[src/rtl/shift_add_mult_4bit.sv]
// Sequential unsigned shift-and-add multiplier. One partial product per clock
// goes through an external WIDTH-bit adder; the product is held until the next done.
module shift_add_mult_4bit #(
    parameter int unsigned WIDTH = 4
) (
    input  logic               clk,
    input  logic               rst_n,
    input  logic               start,
    input  logic [WIDTH-1:0]   multiplicand,
    input  logic [WIDTH-1:0]   multiplier,
    output logic               busy,
    output logic               done,
    output logic [2*WIDTH-1:0] product,
    output logic [WIDTH-1:0]   add_a,
    output logic [WIDTH-1:0]   add_b,
    output logic               add_cin,
    input  logic [WIDTH-1:0]   add_sum,
    input  logic               add_cout
);

    localparam int unsigned CNT_W = (WIDTH > 1) ? $clog2(WIDTH) : 1;
    localparam logic [CNT_W-1:0] CNT_LAST = CNT_W'(WIDTH - 1);

    typedef enum logic [1:0] {
        S_IDLE,
        S_CALC,
        S_DONE
    } state_t;

    state_t             state_q, state_d;
    logic [WIDTH-1:0]   a_q, a_d;
    logic [WIDTH-1:0]   q_q, q_d;
    logic [WIDTH-1:0]   m_q, m_d;
    logic [CNT_W-1:0]   cnt_q, cnt_d;
    logic               busy_q, busy_d;
    logic               done_q, done_d;
    logic [2*WIDTH-1:0] product_q, product_d;

    // Adder operands come only from registers, so the external adder closes no loop.
    assign add_a   = a_q;
    assign add_b   = (state_q == S_CALC && q_q[0]) ? m_q : '0;
    assign add_cin = 1'b0;

    assign busy    = busy_q;
    assign done    = done_q;
    assign product = product_q;

    always_comb begin
        state_d   = state_q;
        a_d       = a_q;
        q_d       = q_q;
        m_d       = m_q;
        cnt_d     = cnt_q;
        busy_d    = busy_q;
        done_d    = 1'b0;
        product_d = product_q;

        case (state_q)
            S_IDLE: begin
                if (start) begin
                    m_d     = multiplicand;
                    q_d     = multiplier;
                    a_d     = '0;
                    cnt_d   = '0;
                    busy_d  = 1'b1;
                    state_d = S_CALC;
                end
            end
            S_CALC: begin
                // Carry becomes the new accumulator MSB; the consumed Q bit drops out.
                {a_d, q_d} = {add_cout, add_sum, q_q[WIDTH-1:1]};
                cnt_d      = cnt_q + 1'b1;
                if (cnt_q == CNT_LAST) begin
                    state_d = S_DONE;
                end
            end
            S_DONE: begin
                product_d = {a_q, q_q};
                done_d    = 1'b1;
                busy_d    = 1'b0;
                state_d   = S_IDLE;
            end
            default: begin
                state_d = S_IDLE;
            end
        endcase
    end

    always_ff @(posedge clk or negedge rst_n) begin
        if (!rst_n) begin
            state_q   <= S_IDLE;
            a_q       <= '0;
            q_q       <= '0;
            m_q       <= '0;
            cnt_q     <= '0;
            busy_q    <= 1'b0;
            done_q    <= 1'b0;
            product_q <= '0;
        end else begin
            state_q   <= state_d;
            a_q       <= a_d;
            q_q       <= q_d;
            m_q       <= m_d;
            cnt_q     <= cnt_d;
            busy_q    <= busy_d;
            done_q    <= done_d;
            product_q <= product_d;
        end
    end

endmodule

[config.mk]
export PLATFORM = ihp-sg13g2
export DESIGN_NAME = shift_add_mult_4bit
export DESIGN_NICKNAME = d
export VERILOG_FILES = /design/src/rtl/shift_add_mult_4bit.sv
export SDC_FILE = /design/constraint.sdc
export NUM_CORES = 1
export LEC_CHECK = 0
export ABC_CLOCK_PERIOD_IN_PS = 1200
export BUFFER_PORTS_ARGS = -buffer_cell sg13g2_buf_2
export CORE_AREA = 22 22 85 88
export CTS_BUF_LIST = sg13g2_buf_16
export DETAILED_ROUTE_END_ITERATION = 6
export DIE_AREA = 0 0 107 110
export MAX_ROUTING_LAYER = Metal4
export PLACE_DENSITY = 0.91
export SLEW_MARGIN = 15
export SYNTH_ARGS = -nofsm -noshare
export SYNTH_HDL_FRONTEND = slang
export SYNTH_SLANG_ARGS = --single-unit
[constraint.sdc]
create_clock -name clk -period 1.2 [get_ports clk]
set_input_delay 0.12 -clock clk [delete_from_list [all_inputs] [get_ports clk]]
set_output_delay 0.12 -clock clk [all_outputs]
set_load 0.1 [all_outputs]
==> results of run 1 <==
state kept, by name, summed over array words and instances (netlist names):
| name | flops |
|---|---|
| add_a | 4 |
| busy | 1 |
| cnt_q | 2 |
| done | 1 |
| m_q | 4 |
| product | 8 |
| q_q | 4 |
| state_q | 2 |
tightest hold or removal path, cell delays in order:
cell,delay (ps)
buf_2,60
nand2_1,30
o21ai_1,40
routing by layer:
metal   GRT usage  vias up  share of wire
Metal5          -        -              0
Metal4    0.00163        0          0.053
Metal3     0.0646       33           0.33
Metal2      0.169      416           0.62
Metal1          -      433              -
layout by cell type, fill, tap and decap left out, drive strengths merged, types with 4 or more instances in the layout:
cell type  count
mux2          12
buf           46
nor2b          9
and2           6
nand2          9
inv            9
o21ai          6
nor2           4
dfrbpq        26
a22oi          9
cell families (layout without fill, tap and decap cells):
kind of cell	Yosys count	after routing
buf+inv	11	55
flops	26	26
mux	12	12
compound gates	15	15
other cells	1	1
simple gates	31	31
timing repair:
action	CTS	global route
hold buffers	0	0
setup buffers	0	2
hold endpoints to repair	0	0
endpoints found under the setup margin	0	4
report_power, final:
group / total (mW) / internal [mW] / switching [mW]
registers: 1.93 / 1.71 / 0.215
logic: 1.75 / 0.559 / 1.19
clock network: 0.858 / 0.612 / 0.247
path summary, 6_finish.rpt:
check | start | to
worst min register to register | busy | busy
worst max register to register | state_q[0] | q_q[3]
worst min-delay path | add_sum[1] | add_a[0]
max in group asynchronous | rst_n | product[2]
worst max-delay path | state_q[0] | add_b[1]
min in group asynchronous | rst_n | add_a[3]
layout make-up:
type	count	area, um2	share of cell area
Clock inverter	2	10.9	0.00402
Multi-Input combinational cell	58	650	0.240
Inverter	7	38.1	0.0141
Timing Repair Buffer	41	504	0.186
Sequential cell	26	1270	0.470
Clock buffer	5	227	0.0837
Tie cell	1	7.26	0.00268
==> impl_metrics.tcl, run 1 <==
set metrics [dict create \
    antenna_cells 0 \
    fin_skew_ps 2.22 \
    nets 156 \
    finalHoldViolCount 0 \
    yosys.area.top_type "dfrbpq_1" \
    dpl-instance-area_um2 2460 \
    synth_area_per_cell_um2 21.3 \
    pin_count 35 \
    synthTopCellsByArea "dfrbpq_1 62%, mux2_1 11%, a22oi_1 4.8%" \
    slew_violations 0 \
    crit_cells 4 \
    cp.required_ps 1080 \
    r2r_cells 5 \
    placedCellCount 131 \
    setup_viol 0 \
    endpoint_kind "output port" \
    stdcell_count 140 \
    yosysWarnings 1 \
    syn_area_um2 2040 \
    worst_hold_path_type "primary input to register" \
    cts.sinks 26 \
    synth_flop_cell "dfrbpq_1" \
    nWellTaps 0 \
    drtPass1Iterations 4 \
    fin_area_um2 2710 \
    setup_slack_ps 82.4 \
    grt_pass1_vias 866 \
    p_leak_nw 113 \
    critical_path_class "register to output port" \
    hold_slack_ps 147 \
    worstSetupStartpointType "register" \
    outcome "finished, final reports clean" \
    layout-drive-gt1-share 0.307 \
    synth_comb_area_leader "simple AND/OR/NAND/NOR gates" \
    die-width_um 107 \
    yosysUniqueCellTypes 19 \
    dp.final_hpwl_um 3330 \
    overflow 0 \
    die_area_um2 11800 \
    period_needed_ps 1120 \
    muxShareOfSynthArea 0.106 \
    pre_cts_slack_ps 219 \
    synthXorXnorAreaFrac 0 \
    grtUsageTotal 0.0773 \
    path_cells "nor2b_2 > and2_1 > and2_1 > buf_16" \
    ys_ff_latch 26 \
    cts_tree "built" \
    core_area_um2 4040 \
    metal3_length_um 1500 \
    wl_per_cell_um 32.5 \
    initial_core_util 0.506 \
    yosys.area.top_type_share 0.623 \
    final_core_util 0.671 \
    drc 0 \
    crit_family "simple AND/OR/NAND/NOR gates" \
    finalCritPeriodShare 0.931 \
    cp_common_cell "and2_1" \
    dr.first_iter.drc_count 78 \
    io_buffers 33 \
    wl_metal4_um 241 \
    syn_inst 96 \
    clk_root_buffer_cell "buf_16" \
    via_count 882 \
    gp_congestion 0.570 \
    antenna_found_initial 0 \
    synth-simple-area-share 0.137 \
    drt-total-wl_um 4550 \
    vias_per_cell 6.30 \
    rows 17 \
    crit_path_max_incr_delay_ps 260 \
    yosysSeqAreaShare 0.623 \
    holdPathStages 3 \
    syn_nets 112 \
    grt_max_degree 9 \
    path_buf_inv 1 \
    rsz0062_at_grt "no" \
    grt_pass1_wl_um 6650 \
    arrival_ps 1000 \
    synth_compound_area_frac 0.0744 \
    fill_cells 163 \
    cts_max_path_buffers 2 \
    ctsHtreeMaxLevel 2 \
    area_growth_pct 32.6 \
    path_clk_slew_ps 20 \
    ant_nets 0 \
    yosysMostFrequentCell "dfrbpq_1" \
    die_h_um 110 \
    drv_fanout 0 \
    r2r_setup_slack_ps 170 \
    slew_headroom 0.896 \
    max_cap_viol_count 0 \
    metal2Wirelength_um 2810 \
    ctsResizeCount 0 \
    ir_worst_vdd_v 0.00488 \
    p_total_mw 4.54 \
    tightest_slew_ps 260 \
    numCtsBuffers 5 \
    max_freq_mhz 895 \
    ys_top_cells_by_count "26 x dfrbpq_1, 12 x mux2_1, 9 x a22oi_1, 9 x nand2_1, 8 x nor2b_1" \
    p_per_area_nw_per_um2 1670 \
    clk_latency_ps 130 \
    fin_tns_setup_ps 0 \
    critPathSlowestCell "dfrbpq_1" \
    critPathMaxFanout 7 \
]
Note: power is estimated with default switching activity, not from simulation.
==> run 2, diff against run 1 <==
--- a/config.mk
+++ b/config.mk
@@ -13,6 +13,7 @@
 export DIE_AREA = 0 0 107 110
 export MAX_ROUTING_LAYER = Metal4
 export PLACE_DENSITY = 0.91
+export RECOVER_POWER = 50
 export SLEW_MARGIN = 15
 export SYNTH_ARGS = -nofsm -noshare
 export SYNTH_HDL_FRONTEND = slang
==> run 2 against run 1 <==
Compared with the run above:
- combinational power about the same
- clock power is essentially flat
- critical path depth stayed put
- cell area shrank 0.67%
- sequential share of layout area is 0.32 points higher
- routed wire length fell by 0.68%
- via count fell by 0.79%
- core utilization fell by 0.45 points
- global-route usage is the same
- critical endpoint unchanged
==> impl_metrics.tcl, run 2 (synthesis gave the netlist of run 1 again) <==
set metrics [dict create \
    arrival_ps 1000 \
    layout-drive-gt1-share 0.236 \
    reg2reg_to "q_q[3]" \
    slew_violations 0 \
    p_total_mw 4.51 \
    dr.first_iter.drc_count 99 \
    antenna_cells 0 \
    r2r_cells 5 \
    r2r_setup_slack_ps 160 \
    grt_pass1_vias 866 \
    setup_viol 0 \
    rr_startpoint "state_q[0]" \
    overflow 0 \
    die-width_um 107 \
    cts.sinks 26 \
    clk_root_buffer_cell "buf_16" \
    setup_slack_ps 82.3 \
    clk_latency_ps 130 \
    die_area_um2 11800 \
    finalHoldViolCount 0 \
    worstSetupStartpointType "register" \
    drtPass1Iterations 4 \
    regArea_um2 1270 \
    ctsHtreeMaxLevel 2 \
    dp.final_hpwl_um 3330 \
    pin_count 35 \
    critical_path_class "register to output port" \
    p_leak_nw 112 \
    nWellTaps 0 \
    area_growth_pct 31.7 \
    grt_max_degree 9 \
    rsz0062_at_grt "no" \
    core_area_um2 4040 \
    grt_pass1_wl_um 6650 \
    critPathMaxFanout 7 \
    tightest_slew_ps 433 \
    crit_end "add_b[1]" \
    drc 0 \
    max_freq_mhz 895 \
    slew_headroom 0.827 \
    cts_tree "built" \
    ir_worst_vdd_v 0.00514 \
    vias_per_cell 6.25 \
    antenna_found_initial 0 \
    grtUsageTotal 0.0773 \
    fin_tns_setup_ps 0 \
    endpoint_kind "output port" \
    io_buffers 33 \
    crit_start "state_q[0]" \
    via_count 875 \
    multi_input_area_um2 650 \
    initial_core_util 0.506 \
    worst_hold_path_type "primary input to register" \
    numCtsBuffers 5 \
    rows 17 \
    drt-total-wl_um 4520 \
    finalCritPeriodShare 0.931 \
    ant_nets 0 \
    outcome "finished, final reports clean" \
    pre_cts_slack_ps 219 \
    hold_slack_ps 147 \
    final_common_cell "dfrbpq_1" \
    cp.required_ps 1080 \
    holdPathStages 3 \
    gp_congestion 0.570 \
    fill_cells 172 \
    path_clk_slew_ps 20 \
    largest_reg_flops 8 \
    layout_common_cells "26 x dfrbpq_1, 20 x buf_2, 17 x buf_1" \
    cts_max_path_buffers 2 \
    wl_per_cell_um 32.3 \
    ctsResizeCount 0 \
    period_needed_ps 1120 \
    die_h_um 110 \
    p_per_area_nw_per_um2 1670 \
    drv_fanout 0 \
    fin_skew_ps 2.10 \
    nets 156 \
    max_cap_viol_count 0 \
]
run 2: cell types whose count changed in the layout (fill, tap and decap cells not counted):
cell   before  now
buf_1       7   17
buf_2      30   20
run 2: how the worst min path moves through the flow:
stage	startpoint	end	slack (ps)
after global routing	add_sum[2]	add_a[1]	150
after global placement	add_sum[2]	add_a[1]	280
after detailed placement	add_sum[1]	add_a[0]	290
after floorplan	rst_n	add_a[0]	220
after CTS	add_sum[1]	add_a[0]	140
final	add_sum[1]	add_a[0]	150
run 2: per-stage QoR:
stage	std cells	area, um2	utilization
2_1_floorplan	96	2040	-
3_3_place_gp	131	2460	0.608
6_report	140	2690	0.666
4_1_cts	138	2700	0.667
5_1_grt	140	2690	0.666
3_5_place_dp	131	2460	0.608
run 2: power by group:
group / internal, mW / switching [mW]
Combinational: 0.533 / 1.19
Clock: 0.612 / 0.248
Sequential: 1.71 / 0.212
Total: 2.86 / 1.65
run 2: area by class of cell:
| cell class | instances | share of cell area |
|---|---|---|
| tie | 1 | 0.00270 |
| multi-input combinational | 58 | 0.241 |
| clock inverter | 2 | 0.00404 |
| timing repair buffer | 41 | 0.181 |
| inverter | 7 | 0.0142 |
| sequential | 26 | 0.473 |
| clock buffer | 5 | 0.0842 |
run 2: critical path, stage by stage (launching register included):
cell	delay, ps
dfrbpq_1	260
nor2b_2	170
and2_1	150
and2_1	160
buf_16	110
run 2: layer usage:
layer	wire length, um	GRT usage	up-vias
Metal5	0	-	-
Metal2	2830	0.169	414
Metal4	213	0.00163	0
Metal1	-	-	432
Metal3	1480	0.0646	29
run 2: timing repair:
item                                    4_1_cts  5_1_grt
hold buffers                                  0        0
endpoints found under the setup margin        0        4
setup buffers                                 0        2
==> run 3, diff against run 2 <==
--- a/config.mk
+++ b/config.mk
@@ -6,15 +6,16 @@
 export NUM_CORES = 1
 export LEC_CHECK = 0
 export ABC_CLOCK_PERIOD_IN_PS = 1200
-export BUFFER_PORTS_ARGS = -buffer_cell sg13g2_buf_2
 export CORE_AREA = 22 22 85 88
 export CTS_BUF_LIST = sg13g2_buf_16
 export DETAILED_ROUTE_END_ITERATION = 6
 export DIE_AREA = 0 0 107 110
+export DONT_BUFFER_PORTS = 1
 export MAX_ROUTING_LAYER = Metal4
-export PLACE_DENSITY = 0.91
+export PLACE_DENSITY = 0.8
 export RECOVER_POWER = 50
 export SLEW_MARGIN = 15
 export SYNTH_ARGS = -nofsm -noshare
 export SYNTH_HDL_FRONTEND = slang
 export SYNTH_SLANG_ARGS = --single-unit
+export TNS_END_PERCENT = 1
==> run 3 against run 2 <==
Compared with the run above:
- first-iteration DRC count shrank 48%
- non-clock buffer count shrank 20
- critical path depth is the same
- power shrank 4.5%
- register-to-register slack gained 110 ps
==> impl_metrics.tcl, run 3 (synthesis gave the netlist of run 1 again) <==
set metrics [dict create \
    antenna_found_initial 0 \
    ant_nets 0 \
    dr.first_iter.drc_count 51 \
    die_h_um 110 \
    drc 0 \
    fin_skew_ps 1.70 \
    cts_tree "built" \
    initial_core_util 0.506 \
    fin_tns_setup_ps 0 \
    layout-drive-gt1-share 0.100 \
    slew_violations 0 \
    vias_per_cell 6.33 \
    worstSetupStartpointType "register" \
    p_per_area_nw_per_um2 1780 \
    ctsResizeCount 0 \
    cts_max_path_buffers 2 \
    clk_latency_ps 130 \
    crit_start "state_q[0]" \
    layout_common_cells "26 x dfrbpq_1, 17 x buf_1, 12 x mux2_1" \
    rsz0062_at_grt "no" \
    max_cap_viol_count 0 \
    io_buffers 0 \
    wl_per_cell_um 31.1 \
    cts_setup_buffers 0 \
    grt_pass1_wl_um 5490 \
    area_growth_pct 18.2 \
    ctsHtreeMaxLevel 2 \
    endpoint_kind "output port" \
    drt-total-wl_um 3740 \
    numCtsBuffers 5 \
    clk_root_buffer_cell "buf_16" \
    rows 17 \
    pin_count 35 \
    path_clk_slew_ps 20 \
    grtUsageTotal 0.0632 \
    outcome "finished, final reports clean" \
    gp_congestion 0.567 \
    fill_cells 197 \
    post_cts_hold_buffer_count 0 \
    fin_area_um2 2420 \
    critPathMaxFanout 7 \
    ir_worst_vdd_v 0.0103 \
    grt_pass1_vias 757 \
    cp.required_ps 1080 \
    nets 136 \
    via_count 759 \
    arrival_ps 940 \
    p_leak_nw 121 \
    slew_headroom 0.830 \
    nWellTaps 0 \
    tightest_slew_ps 426 \
    antenna_cells 0 \
    metal2Wirelength_um 2310 \
    grt_max_degree 27 \
    finalCritPeriodShare 0.880 \
    largest_reg_flops 8 \
    drtPass1Iterations 4 \
    finalHoldViolCount 0 \
    worst_hold_path_type "primary input to asynchronous set/reset pin" \
    drv_fanout 0 \
    wl_metal4_um 96 \
    overflow 0 \
    critical_path_class "register to output port" \
    cts.sinks 26 \
    dp.final_hpwl_um 2710 \
    r2r_setup_slack_ps 270 \
    metal3_length_um 1330 \
    final_common_cell "dfrbpq_1" \
    dpl-instance-area_um2 2190 \
    reg2reg_to "q_q[3]" \
    die_area_um2 11800 \
    core_area_um2 4040 \
    setup_viol 0 \
    max_freq_mhz 947 \
    rr_startpoint "state_q[0]" \
    r2r_cells 4 \
    die-width_um 107 \
    period_needed_ps 1060 \
]
[run 3: cell types whose count changed in the layout (fill, tap and decap cells not counted), sizes merged]
| cell | previous run | this run |
|---|---|---|
| buf | 46 | 26 |
[run 3: layout make-up]
cell class | count | area [um2] | area share
Tie cell | 1 | 7.26 | 0.00300
Inverter | 7 | 38.1 | 0.0158
Sequential cell | 26 | 1270 | 0.527
Timing Repair Buffer | 21 | 218 | 0.0901
Multi-Input combinational cell | 58 | 642 | 0.266
Clock inverter | 2 | 10.9 | 0.00450
Clock buffer | 5 | 227 | 0.0938
[run 3: per-stage QoR]
stage          worst slack, ps   util  hold WS, ps  power [mW]  cells
4_1_cts                    123  0.600         78.0        4.33    120
3_5_place_dp               287  0.541          222        3.44    113
2_1_floorplan              234      -          216        3.15     96
3_3_place_gp               317  0.541          219        3.40    113
5_1_grt                   65.9  0.598         77.7        4.45    120
6_report                   144  0.598         82.9        4.31    120
[run 3: metal layers]
metal | track usage | part of all wire
Metal2 | 0.135 | 0.62
Metal3 | 0.0567 | 0.36
Metal4 | 0 | 0.026
Metal5 | - | 0
[run 3: report_power, final]
part / internal, mW / switching [mW]
combinational: 0.412 / 1.13
sequential: 1.71 / 0.190
clock: 0.612 / 0.254
[run 3: critical path, cell delays in order (launching register included)]
cell,delay [ps]
dfrbpq_1,240
nor2b_2,180
and2_1,150
and2_1,120
buf_8,110
[run 3: worst max-delay path by stage]
stage / slack, ps / depth (start not counted) / to
2_1_floorplan: 230 / 3 / add_b[0]
3_3_place_gp: 320 / 3 / product[1]
3_5_place_dp: 290 / 4 / add_b[1]
4_1_cts: 120 / 4 / add_b[1]
5_1_grt: 70 / 4 / add_b[3]
6_report: 140 / 4 / add_b[1]
